===== src/rtl/mem_arbiter.sv =====
// Fetch/data arbiter sequencing one single-ported memory; data has priority.
// Define MEM_ARB_STARVE_GUARD_EN to force a fetch grant after STARVE_LIMIT contested data grants.
module mem_arbiter #(
    parameter int unsigned MEM_LAT      = 2,
    parameter int unsigned STARVE_LIMIT = 3
) (
    input  logic        clk,
    input  logic        rst_n,
    input  logic        if_req,
    input  logic [15:0] if_addr,
    output logic [15:0] if_rdata,
    output logic        if_rdy,
    input  logic        dm_req,
    input  logic        dm_we,
    input  logic [15:0] dm_addr,
    input  logic [15:0] dm_wdata,
    output logic [15:0] dm_rdata,
    output logic        dm_rdy,
    output logic [15:0] mem_addr,
    output logic [15:0] mem_wdata,
    output logic        mem_re,
    output logic        mem_we,
    input  logic [15:0] mem_rdata,
    output logic        busy
);

    if (MEM_LAT < 1 || MEM_LAT > 15) begin : g_lat_chk
        $error("MEM_LAT out of range");
    end
    if (STARVE_LIMIT < 1 || STARVE_LIMIT > 15) begin : g_lim_chk
        $error("STARVE_LIMIT out of range");
    end

    localparam logic [3:0] LAT = 4'(MEM_LAT);

    typedef enum logic [1:0] {S_IDLE, S_ISSUE, S_WAIT} state_e;

    state_e      state_q, state_d;
    logic        en_q;
    logic [3:0]  cnt_q, cnt_d;
    logic        grant, grant_data, done;
    logic        own_data_q, we_q;
    logic [15:0] addr_q, wdata_q, if_rdata_q, dm_rdata_q;
    logic        if_rdy_q, dm_rdy_q;

    // en_q holds off arbitration for the first cycle after reset release
    assign grant = (state_q == S_IDLE) && en_q && (if_req || dm_req);
    assign done  = (state_q == S_WAIT) && (cnt_q == 4'd1);

`ifdef MEM_ARB_STARVE_GUARD_EN
    localparam logic [3:0] LIMIT = 4'(STARVE_LIMIT);
    logic [3:0] streak_q, streak_d;
    logic       force_if;

    assign force_if   = if_req && dm_req && (streak_q == LIMIT);
    assign grant_data = dm_req && !force_if;

    always_comb begin
        streak_d = streak_q;
        if (grant) begin
            if (grant_data && if_req) streak_d = streak_q + 4'd1;
            else                      streak_d = '0;
        end
    end

    always_ff @(posedge clk or negedge rst_n) begin
        if (!rst_n) streak_q <= '0;
        else        streak_q <= streak_d;
    end
`else
    assign grant_data = dm_req;
`endif

    always_ff @(posedge clk or negedge rst_n) begin
        if (!rst_n) state_q <= S_IDLE;
        else        state_q <= state_d;
    end

    always_comb begin
        state_d = state_q;
        unique case (state_q)
            S_IDLE:  if (grant) state_d = S_ISSUE;
            S_ISSUE: state_d = S_WAIT;
            S_WAIT:  if (done) state_d = S_IDLE;
            default: state_d = S_IDLE;
        endcase
    end

    always_comb begin
        mem_re = (state_q == S_ISSUE) && !we_q;
        mem_we = (state_q == S_ISSUE) && we_q;
        busy   = (state_q == S_ISSUE) || (state_q == S_WAIT);
    end

    always_comb begin
        cnt_d = cnt_q;
        if (state_q == S_ISSUE)     cnt_d = LAT;
        else if (state_q == S_WAIT) cnt_d = cnt_q - 4'd1;
    end

    always_ff @(posedge clk or negedge rst_n) begin
        if (!rst_n) begin
            en_q       <= 1'b0;
            cnt_q      <= '0;
            own_data_q <= 1'b0;
            we_q       <= 1'b0;
            addr_q     <= '0;
            wdata_q    <= '0;
            if_rdata_q <= '0;
            dm_rdata_q <= '0;
            if_rdy_q   <= 1'b0;
            dm_rdy_q   <= 1'b0;
        end else begin
            en_q     <= 1'b1;
            cnt_q    <= cnt_d;
            if_rdy_q <= done && !own_data_q;
            dm_rdy_q <= done && own_data_q;
            if (grant) begin
                own_data_q <= grant_data;
                we_q       <= grant_data && dm_we;
                addr_q     <= grant_data ? dm_addr : if_addr;
                wdata_q    <= grant_data ? dm_wdata : '0;
            end
            if (done) begin
                if (own_data_q) dm_rdata_q <= mem_rdata;
                else            if_rdata_q <= mem_rdata;
            end
        end
    end

    assign if_rdata  = if_rdata_q;
    assign dm_rdata  = dm_rdata_q;
    assign if_rdy    = if_rdy_q;
    assign dm_rdy    = dm_rdy_q;
    assign mem_addr  = addr_q;
    assign mem_wdata = wdata_q;

endmodule


===== config.mk =====
export PLATFORM = asap7
export DESIGN_NAME = mem_arbiter
export DESIGN_NICKNAME = d
export VERILOG_FILES = /design/src/rtl/mem_arbiter.sv
export SDC_FILE = /design/constraint.sdc
export NUM_CORES = 1
export LEC_CHECK = 0
export BUFFER_PORTS_ARGS = -buffer_cell BUFx2_ASAP7_75t_R
export CAP_MARGIN = 30
export CORE_MARGIN = 0.75
export CORE_UTILIZATION = 41
export CORNER = WC
export DETAILED_ROUTE_END_ITERATION = 16
export PLACE_DENSITY = 0.7
export SYNTH_ARGS = -nofsm -noshare
export SYNTH_HDL_FRONTEND = slang
export SYNTH_SLANG_ARGS = --single-unit

===== constraint.sdc =====
# times in ps, capacitances in fF
create_clock -name clk -period 790 [get_ports clk]
set_input_delay 79 -clock clk [delete_from_list [all_inputs] [get_ports clk]]
set_output_delay 79 -clock clk [all_outputs]
set_load 0.5 [all_outputs]

==> results of run 1 <==
-- state kept, by name (all words and copies together), names as in the netlist --
signal and flops:
dm_rdata 16, cnt_q 4, we_q 1, mem_wdata 16, own_data_q 1, en_q 1
mem_addr 16, state_q 2, dm_rdy 1, if_rdy 1, if_rdata 16
-- layout make-up --
type,count,area share
flip-flops and latches,75,0.430
multi-input cells,157,0.237
repair buffers,140,0.154
inverters,94,0.0641
tie cells,76,0.0502
well taps,82,0.0361
clock buffers,16,0.0286
-- cells in the final DEF (no fill, tap or decap), drive strengths merged --
cell type | netlist | routed
OR3 | 2 | 2
XOR2 | 1 | 1
AO22 | 1 | 1
OA211 | 18 | 18
NOR2 | 1 | 1
AND4 | 2 | 2
DFFASRHQN | 75 | 75
NAND2 | 17 | 17
AOI21 | 17 | 17
XNOR2 | 1 | 1
AND2 | 32 | 32
INV | 94 | 94
AO21 | 38 | 38
AND3 | 5 | 5
OR2 | 1 | 1
NAND3 | 1 | 1
AO32 | 18 | 18
BUF | 37 | 156
OR5 | 2 | 2
TIEHI | 1 | 76
-- worst max-delay path by stage --
stage	start	to	slack [ps]	cells past startpoint
CTS	state_q[0]	mem_addr[3]	227	5
finish	state_q[0]	mem_addr[3]	219	5
global route	state_q[0]	mem_addr[13]	196	5
detailed placement	state_q[0]	mem_addr[3]	234	5
global placement	state_q[0]	mem_addr[3]	242	5
floorplan	state_q[0]	mem_addr[10]	413	8
-- through the flow --
stage               area (µm²)  utilization  hold slack [ps]  power [mW]  std cells
finish                    66.2        0.532             13.9       0.382        640
global route              66.2        0.532             8.12       0.398        640
CTS                       66.2        0.532             12.9       0.384        640
detailed placement        64.3        0.517             84.1       0.323        624
global placement          64.3        0.517             83.7       0.320        624
floorplan                 55.1            -             50.8       0.277        439
-- worst register-to-register path, stage delays in order (launching register included) --
cell,delay [ps]
DFFASRHQNx1,148
AND3x1,104
NAND2x2,131
INVx4,57
OA211x2,75
AOI21x1,21
-- cell families (layout without fill, tap and decap cells) --
family                 after synthesis  after routing
AND/OR/NAND/NOR                     63             63
flip-flops                          75             75
AO/OA/AOI/OAI                       92             92
XOR/XNOR                             2              2
buffers and inverters              131            250
other                                1             76
-- per-layer routing --
metal | GRT usage | wire length (µm) | vias to the layer above
M4 | 0.0479 | 149 | 56
M2 | 0.184 | 406 | 2027
M3 | 0.150 | 473 | 290
M5 | 0.0328 | 37 | 0
M7 | 0 | 0 | -
M6 | 0 | 0 | 0
M1 | - | - | 1430
-- power breakdown --
group	total (mW)	internal [mW]	switching, mW
Clock	0.0620	0.0337	0.0282
Combinational	0.156	0.0905	0.0652
Sequential	0.164	0.142	0.0215
Total	0.382	0.266	0.115
==> summary.txt, run 1 <==
Routing
  – DR pass1 iterations: 4
  – Initial drt markers: 104
  – Routed wire length: 1070 µm
  – Routed len/inst: 1.67 µm
  – Vias per inst: 5.94
  – Vias: 3803
  – ANT nets after route: 0
  – DRC Markers: 0

Yosys
  – Async SR Flop Fraction: 1.00
  – Most instantiated cells after synthesis: INVx1, DFFASRHQNx1, AO21x1, AND2x2, BUFx2
  – YS warnings: 1
  – Area fraction of the dominant cell type after synthesis: 0.549
  – Xor/xnor share of the synthesized area: 0.00619
  – Post-synthesis register bit count: 75
  – Synth Flop Type: DFFASRHQNx1
  – Syn avg cell area: 0.142 µm²
  – Compound-cell area share of the yosys netlist: 0.186
  – Simple-Gate Fraction of Synth Area: 0.111
  – Main area contributors after synthesis: DFFASRHQNx1, INVx1, AO21x1
  – Cell Area, Synth: 51.8 µm²
  – Distinct cells, synth: 26
  – Post-Synthesis Cells: 364
  – Largest family of logic cells by synthesized area: compound AO/OA/AOI/OAI gates
  – Most common cell in the netlist: INVx1
  – Register area share after synthesis: 0.549
  – Adder-cell area share of the yosys netlist: 0
  – Synth area leader: DFFASRHQNx1

Global route
  – First-pass GRT wire length: 1750 µm
  – Vias in the first global route: 3784
  – Largest net degree at the start of global routing: 48
  – Gr usage total: 0.0831
  – Total global routing overflow: 0

Worst setup path
  – Crit Path Max Fanout: 27
  – Critical Path, Cell by Cell: AND3x1 > NAND2x2 > INVx4 > OA211x2 > AOI21x1
  – Slowest Stage Delay on Critical Path: 148 ps
  – R2R depth: 5
  – Crit path DAT: 627 ps
  – Worst r2r src: state_q[0]
  – CP top delay family: simple AND/OR/NAND/NOR gates
  – RR Endpoint: mem_addr[3]
  – Cell at the slowest stage of the critical path: DFFASRHQNx1
  – Reg2Reg Setup Slack: 219 ps
  – CP endpoint kind: flop
  – CP Buf/Inv Count: 1
  – Critical path startpoint category: flop
  – Critical path type: flop to flop
  – Critical Path RT: 846 ps

Placement
  – Gpl congestion: 0.557
  – Post-place setup slack: 234 ps
  – Port bufs: 137
  – DPL Wire Length: 798 µm

Clock tree
  – Post-cts resize count: 0
  – Setup Buffers After CTS: 0
  – Clock root buffer: BUFx4
  – TritonCTS clock tree: built
  – Reg clk slew, reported paths: 34 ps
  – Inserted Clock Buffers: 9
  – Hold buffers post-CTS: 0
  – H-tree depth: 3
  – Max clock buf depth: 2
  – Worst-Skew Late Latency: 91 ps
  – # clock sinks: 75

Worst hold path
  – Worst hold-check path type: input pin to asynchronous set/reset pin

Die
  – Die width: 12.7 µm
  – IO Pins: 138
  – Die area: 162 µm²
  – Area of the core: 124 µm²
  – Row count: 41
  – Die Ht: 12.7 µm
  – Initial Util: 0.417

STA
  – Final worst setup slack: 219 ps
  – Final Cycle Share: 0.723
  – RSZ-0062 raised after global routing: false
  – Clock period minus worst slack: 571 ps
  – Slew HR: 0.165
  – Setup violators final: 0
  – Worst-Margin Slew: 267 ps
  – Setup TNS: 0 ps
  – F_max: 1.75 GHz
  – Hold Vio Cnt, Final: 0
  – Pins Over Slew Limit: 0
  – Post-Route Skew: 5.43 ps

Layout
  – Fin nets: 622
  – FF/Latch Area: 28.4 µm²
  – Multi-input gate area: 15.7 µm²
  – FILL cells: 646
  – Share of layout cells above drive strength 1: 0.384
  – P&R area growth vs syn: 27.8%
  – N_diodes: 0

Pwr
  – PwrDens: 5770 mW/mm²
  – Largest vdd supply drop: 2.70 mV
  – Leak Pwr: 614 nW

Run status
  – Status: complete, no violations

Job
  – Max-cap check violation count: 0
No activity file was read; power rests on OpenSTA's default activity.
==> run 2: changes to the inputs <==
PLACE_DENSITY = 0.72   (was 0.7)
clock period = 470 ps   (was 790 ps; I/O delays follow)
==> summary.txt, run 2 (synthesis results as in run 1) <==
Pwr
  – Leak Pwr: 654 nW
  – PwrDens: 9200 mW/mm²
  – Largest vdd supply drop: 4.51 mV

Worst setup path
  – Number of cells on the critical path: 5
  – CP top delay family: simple AND/OR/NAND/NOR gates
  – Reg2Reg Setup Slack: 77 ps
  – RR Endpoint: if_rdata[8]
  – Critical path startpoint category: flop
  – Slowest Stage Delay on Critical Path: 124 ps
  – Crit path DAT: 456 ps
  – CP Buf/Inv Count: 1
  – Worst r2r src: cnt_q[1]
  – Crit Path Max Fanout: 16
  – Cell at the slowest stage of the critical path: DFFASRHQNx1
  – Critical Path, Cell by Cell: NAND3x1 > OR5x1 > BUFx2 > AND2x2 > AO21x1
  – R2R depth: 5
  – Critical path type: flop to flop
  – CP endpoint kind: flop
  – Critical Path RT: 533 ps

Clock tree
  – H-tree depth: 3
  – Reg clk slew, reported paths: 36 ps
  – Max clock buf depth: 2
  – Clock root buffer: BUFx4
  – Worst-Skew Late Latency: 91 ps
  – Setup Buffers After CTS: 0
  – Inserted Clock Buffers: 9
  – TritonCTS clock tree: built
  – # clock sinks: 75

Die
  – Row count: 41
  – Initial Util: 0.417
  – IO Pins: 138
  – Die Ht: 12.7 µm
  – Die area: 162 µm²
  – Area of the core: 124 µm²
  – Die width: 12.7 µm

STA
  – F_max: 2.54 GHz
  – Setup violators final: 0
  – Slew HR: 0.331
  – Pins Over Slew Limit: 0
  – Final Cycle Share: 0.837
  – Worst-Margin Slew: 214 ps
  – Setup TNS: 0 ps
  – Clock period minus worst slack: 393 ps
  – Post-Route Skew: 6.26 ps
  – Final worst setup slack: 76.5 ps
  – RSZ-0062 raised after global routing: false
  – Hold Vio Cnt, Final: 0

Global route
  – Total global routing overflow: 0
  – Gr usage total: 0.0815
  – Largest net degree at the start of global routing: 51
  – First-pass GRT wire length: 1720 µm
  – Vias in the first global route: 3824

Layout
  – N_diodes: 0
  – Leading cell type in the layout, fill and taps excluded: BUFx2
  – Finished Layout Cells: 682
  – Commonest cells after routing, fill and taps aside: BUFx2, INVx1, TIEHIx1
  – Fin nets: 665
  – Share of layout cells above drive strength 1: 0.427
  – P&R area growth vs syn: 33.6%

Routing
  – Routed len/inst: 1.55 µm
  – Routed wire length: 1060 µm
  – Initial drt markers: 37
  – Vias per inst: 5.87
  – ANT nets after route: 0
  – DR pass1 iterations: 3
  – Vias: 4002
  – DRC Markers: 0

Placement
  – Gpl congestion: 0.551
  – DPL Wire Length: 794 µm
  – Post-place setup slack: 82.5 ps
  – DP Cell Count: 630
  – Port bufs: 137

Job
  – Max-cap check violation count: 0

Worst hold path
  – Worst Hold Launch: if_addr[5]
  – Worst hold-check path type: input pin to flop
  – Worst hold stages: 4
  – Hold Path End: mem_addr[5]

Run status
  – Status: complete, no violations
## run 2: cell count changes in the layout (fill, tap and decap cells not counted)
cell    change
BUFx2      +38
BUFx3       +2
BUFx10      -1
BUFx6f      +1
BUFx8       -1
INVx3       +1
INVx4       +1
INVx5       +1
## run 2: repair_timing
| action | CTS | global route |
|---|---|---|
| resized for setup | 0 | 0 |
| hold buffers | 34 | 3 |
| hold endpoints to repair | 93 | 3 |
## run 2: power by group
part	switching (mW)	internal (mW)
logic	0.114	0.157
registers	0.0324	0.238
clock network	0.0495	0.0437
## run 2: routing by layer
| metal | vias up | global-route usage | wire, µm |
|---|---|---|---|
| M1 | 1515 | - | - |
| M4 | 57 | 0.0439 | 158 |
| M5 | 0 | 0.0318 | 36 |
| M3 | 329 | 0.146 | 474 |
| M6 | 0 | 0 | 0 |
| M2 | 2101 | 0.185 | 388 |
| M7 | - | 0 | 0 |
## run 2: worst register-to-register path, stage delays in order (launching register included)
cell and delay [ps]:
DFFASRHQNx1 124, NAND3x1 47, OR5x1 53, BUFx2 66
AND2x2 51, AO21x1 23
## run 2: how the worst max path moves through the flow
stage	startpoint	endpoint
final	cnt_q[1]	if_rdata[8]
after global routing	state_q[0]	busy
after CTS	state_q[0]	busy
after detailed placement	cnt_q[1]	dm_rdata[5]
after global placement	cnt_q[1]	if_rdata[3]
after floorplan	state_q[0]	mem_addr[10]
## run 2: cell type report
| type | count | area (µm²) |
|---|---|---|
| Fill cell | 641 | 55.2 |
| Sequential cell | 75 | 28.4 |
| Multi-Input combinational cell | 157 | 15.7 |
| Timing Repair Buffer | 183 | 13.5 |
| Inverter | 94 | 4.24 |
| Tie cell | 76 | 3.32 |
| Tap cell | 82 | 2.39 |
| Clock buffer | 12 | 1.37 |
| Clock inverter | 3 | 0.262 |
## run 2: through the flow
| stage | instance area (µm²) | hold WS (ps) | total power [mW] | utilization |
|---|---|---|---|---|
| 2_1_floorplan | 55.1 | 18.8 | 0.465 | - |
| 3_3_place_gp | 64.8 | 83.7 | 0.540 | 0.521 |
| 3_5_place_dp | 64.8 | 84.7 | 0.545 | 0.521 |
| 4_1_cts | 68.9 | 3.00 | 0.640 | 0.555 |
| 5_1_grt | 69.2 | 0.00196 | 0.664 | 0.556 |
| 6_report | 69.2 | 6.30 | 0.636 | 0.556 |
==> run 3: changes to the inputs <==
ABC_AREA = 1   (was unset)
PLACE_DENSITY = 0.69   (was 0.72)
clock period = 400 ps   (was 470 ps; I/O delays follow)
==> summary.txt, run 3 <==
Pwr
  – Switching Share: 0.368
  – Largest vdd supply drop: 2.66 mV
  – Leak Pwr: 722 nW
  – Net Sw Power: 0.318 mW
  – PwrDens: 10700 mW/mm²
  – Power Total: 0.863 mW
  – Fraction of power consumed by sequential logic: 0.379
  – Internal: 0.545 mW
  – Clock share of power: 0.149
  – Comb pwr share: 0.473

Yosys
  – Synth Flop Type: DFFASRHQNx1
  – Most instantiated cells after synthesis: INVx1, DFFASRHQNx1, NAND2x1, OAI21x1, NAND3x1
  – Main area contributors after synthesis: DFFASRHQNx1, NAND3x1, INVx1
  – Post-synthesis register bit count: 75
  – Async SR Flop Fraction: 1.00
  – Area fraction of the dominant cell type after synthesis: 0.485
  – Cell Area, Synth: 58.6 µm²
  – Most common cell in the netlist: INVx1
  – YS warnings: 1
  – Distinct cells, synth: 20
  – Syn avg cell area: 0.141 µm²
  – Post-Synthesis Cells: 415
  – Register area share after synthesis: 0.485
  – Synth area leader: DFFASRHQNx1

Routing
  – DRC Markers: 0
  – M4 wire length: 137 µm
  – Vias: 4491
  – Top layer in use: M5
  – Routed wire length: 1190 µm
  – ANT nets after route: 0
  – M3 Routed Length: 554 µm
  – DR pass1 iterations: 2
  – Routed len/inst: 1.52 µm
  – DRT M2 WL: 443 µm
  – Initial drt markers: 77
  – Vias per inst: 5.74

Clock tree
  – Reg clk slew, reported paths: 35 ps
  – H-tree depth: 3
  – TritonCTS clock tree: built
  – Worst-Skew Late Latency: 91 ps
  – # clock sinks: 75
  – Clock root buffer: BUFx4
  – Inserted Clock Buffers: 9
  – Max clock buf depth: 2

STA
  – Final Cycle Share: 0.944
  – Pins Over Slew Limit: 0
  – Setup TNS: 0 ps
  – Worst-Margin Slew: 236 ps
  – Hold WS: 10.2 ps
  – Slew HR: 0.263
  – RSZ-0062 raised after global routing: false
  – Hold Vio Cnt, Final: 0
  – Clock period minus worst slack: 377 ps
  – Setup violators final: 0
  – Post-Route Skew: 5.44 ps
  – F_max: 2.65 GHz

Layout
  – Share of layout cells above drive strength 1: 0.365
  – FILL cells: 737
  – Multi-input gate area: 23.3 µm²
  – FF/Latch Area: 28.4 µm²
  – N_diodes: 0
  – Commonest cells after routing, fill and taps aside: BUFx2, INVx1, TIEHIx1
  – Fin nets: 758
  – P&R area growth vs syn: 37.4%
  – Final Cell Area: 80.5 µm²
  – Leading cell type in the layout, fill and taps excluded: BUFx2

Die
  – Row count: 44
  – Die width: 13.5 µm
  – Initial Util: 0.413
  – Die area: 181 µm²
  – Die Ht: 13.5 µm
  – Area of the core: 142 µm²
  – IO Pins: 138

Placement
  – Gpl congestion: 0.582
  – DPL Wire Length: 873 µm
  – Port bufs: 137
  – Dpl cell area: 74.4 µm²

Worst setup path
  – Critical Path RT: 360 ps
  – CP endpoint kind: primary output
  – Critical path startpoint category: flop
  – Crit path DAT: 337 ps
  – Critical path type: flop to primary output
  – Crit Path Max Fanout: 4

Worst hold path
  – Worst hold-check path type: input pin to flop

Global route
  – First-pass GRT wire length: 1970 µm
  – Total global routing overflow: 0
  – Gr usage total: 0.0849
  – Vias in the first global route: 4327
  – Largest net degree at the start of global routing: 36

Run status
  – Status: complete, no violations

Job
  – Max-cap check violation count: 0
-- run 3: critical path, cell delays in order (launching register included) --
cell	delay, ps
DFFASRHQNx1	103
BUFx3	40
NAND2x2	21
INVx3	21
NOR2x2	19
INVx1	14
BUFx2	28
-- run 3: metal layers --
metal | track usage | vias up
M1 | - | 1730
M4 | 0.0399 | 79
M5 | 0.0311 | 0
M7 | 0 | -
M3 | 0.162 | 247
M6 | 0 | 0
M2 | 0.186 | 2435
-- run 3: logic make-up after synthesis --
logic type	synth area share
buffers and inverters	0.118
AOI/OAI and AO/OA	0.172
DFF	0.485
other	0.000746
and+or+nand+nor	0.224
-- run 3: timing repair --
item                       in CTS  in global routing
setup endpoints to repair       1                  1
hold endpoints to repair       84                  0
hold buffers                   53                  0
setup buffers                   2                  0
resized for setup               1                  3
-- run 3: layout make-up --
class,instances,area share
tie,76,0.0413
tap,88,0.0319
inverter,109,0.0601
sequential,75,0.353
multi-input combinational,207,0.289
clock buffer,14,0.0234
timing repair buffer,211,0.199
clock inverter,2,0.00181
-- run 3: final timing paths --
kind	from	cells after the start	slack, ps	end
setup / recovery	state_q[0]	6	23	busy
hold / removal	if_addr[11]	5	10	mem_addr[11]
setup reg to reg	state_q[0]	7	28	dm_rdata[11]
hold reg to reg	mem_wdata[9]	1	84	mem_wdata[9]
max in group asynchronous	rst_n	4	274	dm_rdata[1]
min in group asynchronous	rst_n	4	17	cnt_q[0]
-- run 3: power groups by stage --
stage | clock network, mW | registers [mW] | logic (mW)
global placement | 0 | 0.331 | 0.394
detailed placement | 0 | 0.331 | 0.399
floorplan | 0 | 0.328 | 0.270
CTS | 0.131 | 0.327 | 0.410
finish | 0.129 | 0.327 | 0.408
global route | 0.136 | 0.331 | 0.435
-- run 3: through the flow --
stage | setup WS (ps) | util | std cells
finish | 22.6 | 0.568 | 782
global placement | 36.1 | 0.524 | 711
detailed placement | 31.7 | 0.524 | 711
CTS | 2.95 | 0.567 | 782
floorplan | 47.6 | - | 490
global route | 0.904 | 0.568 | 782
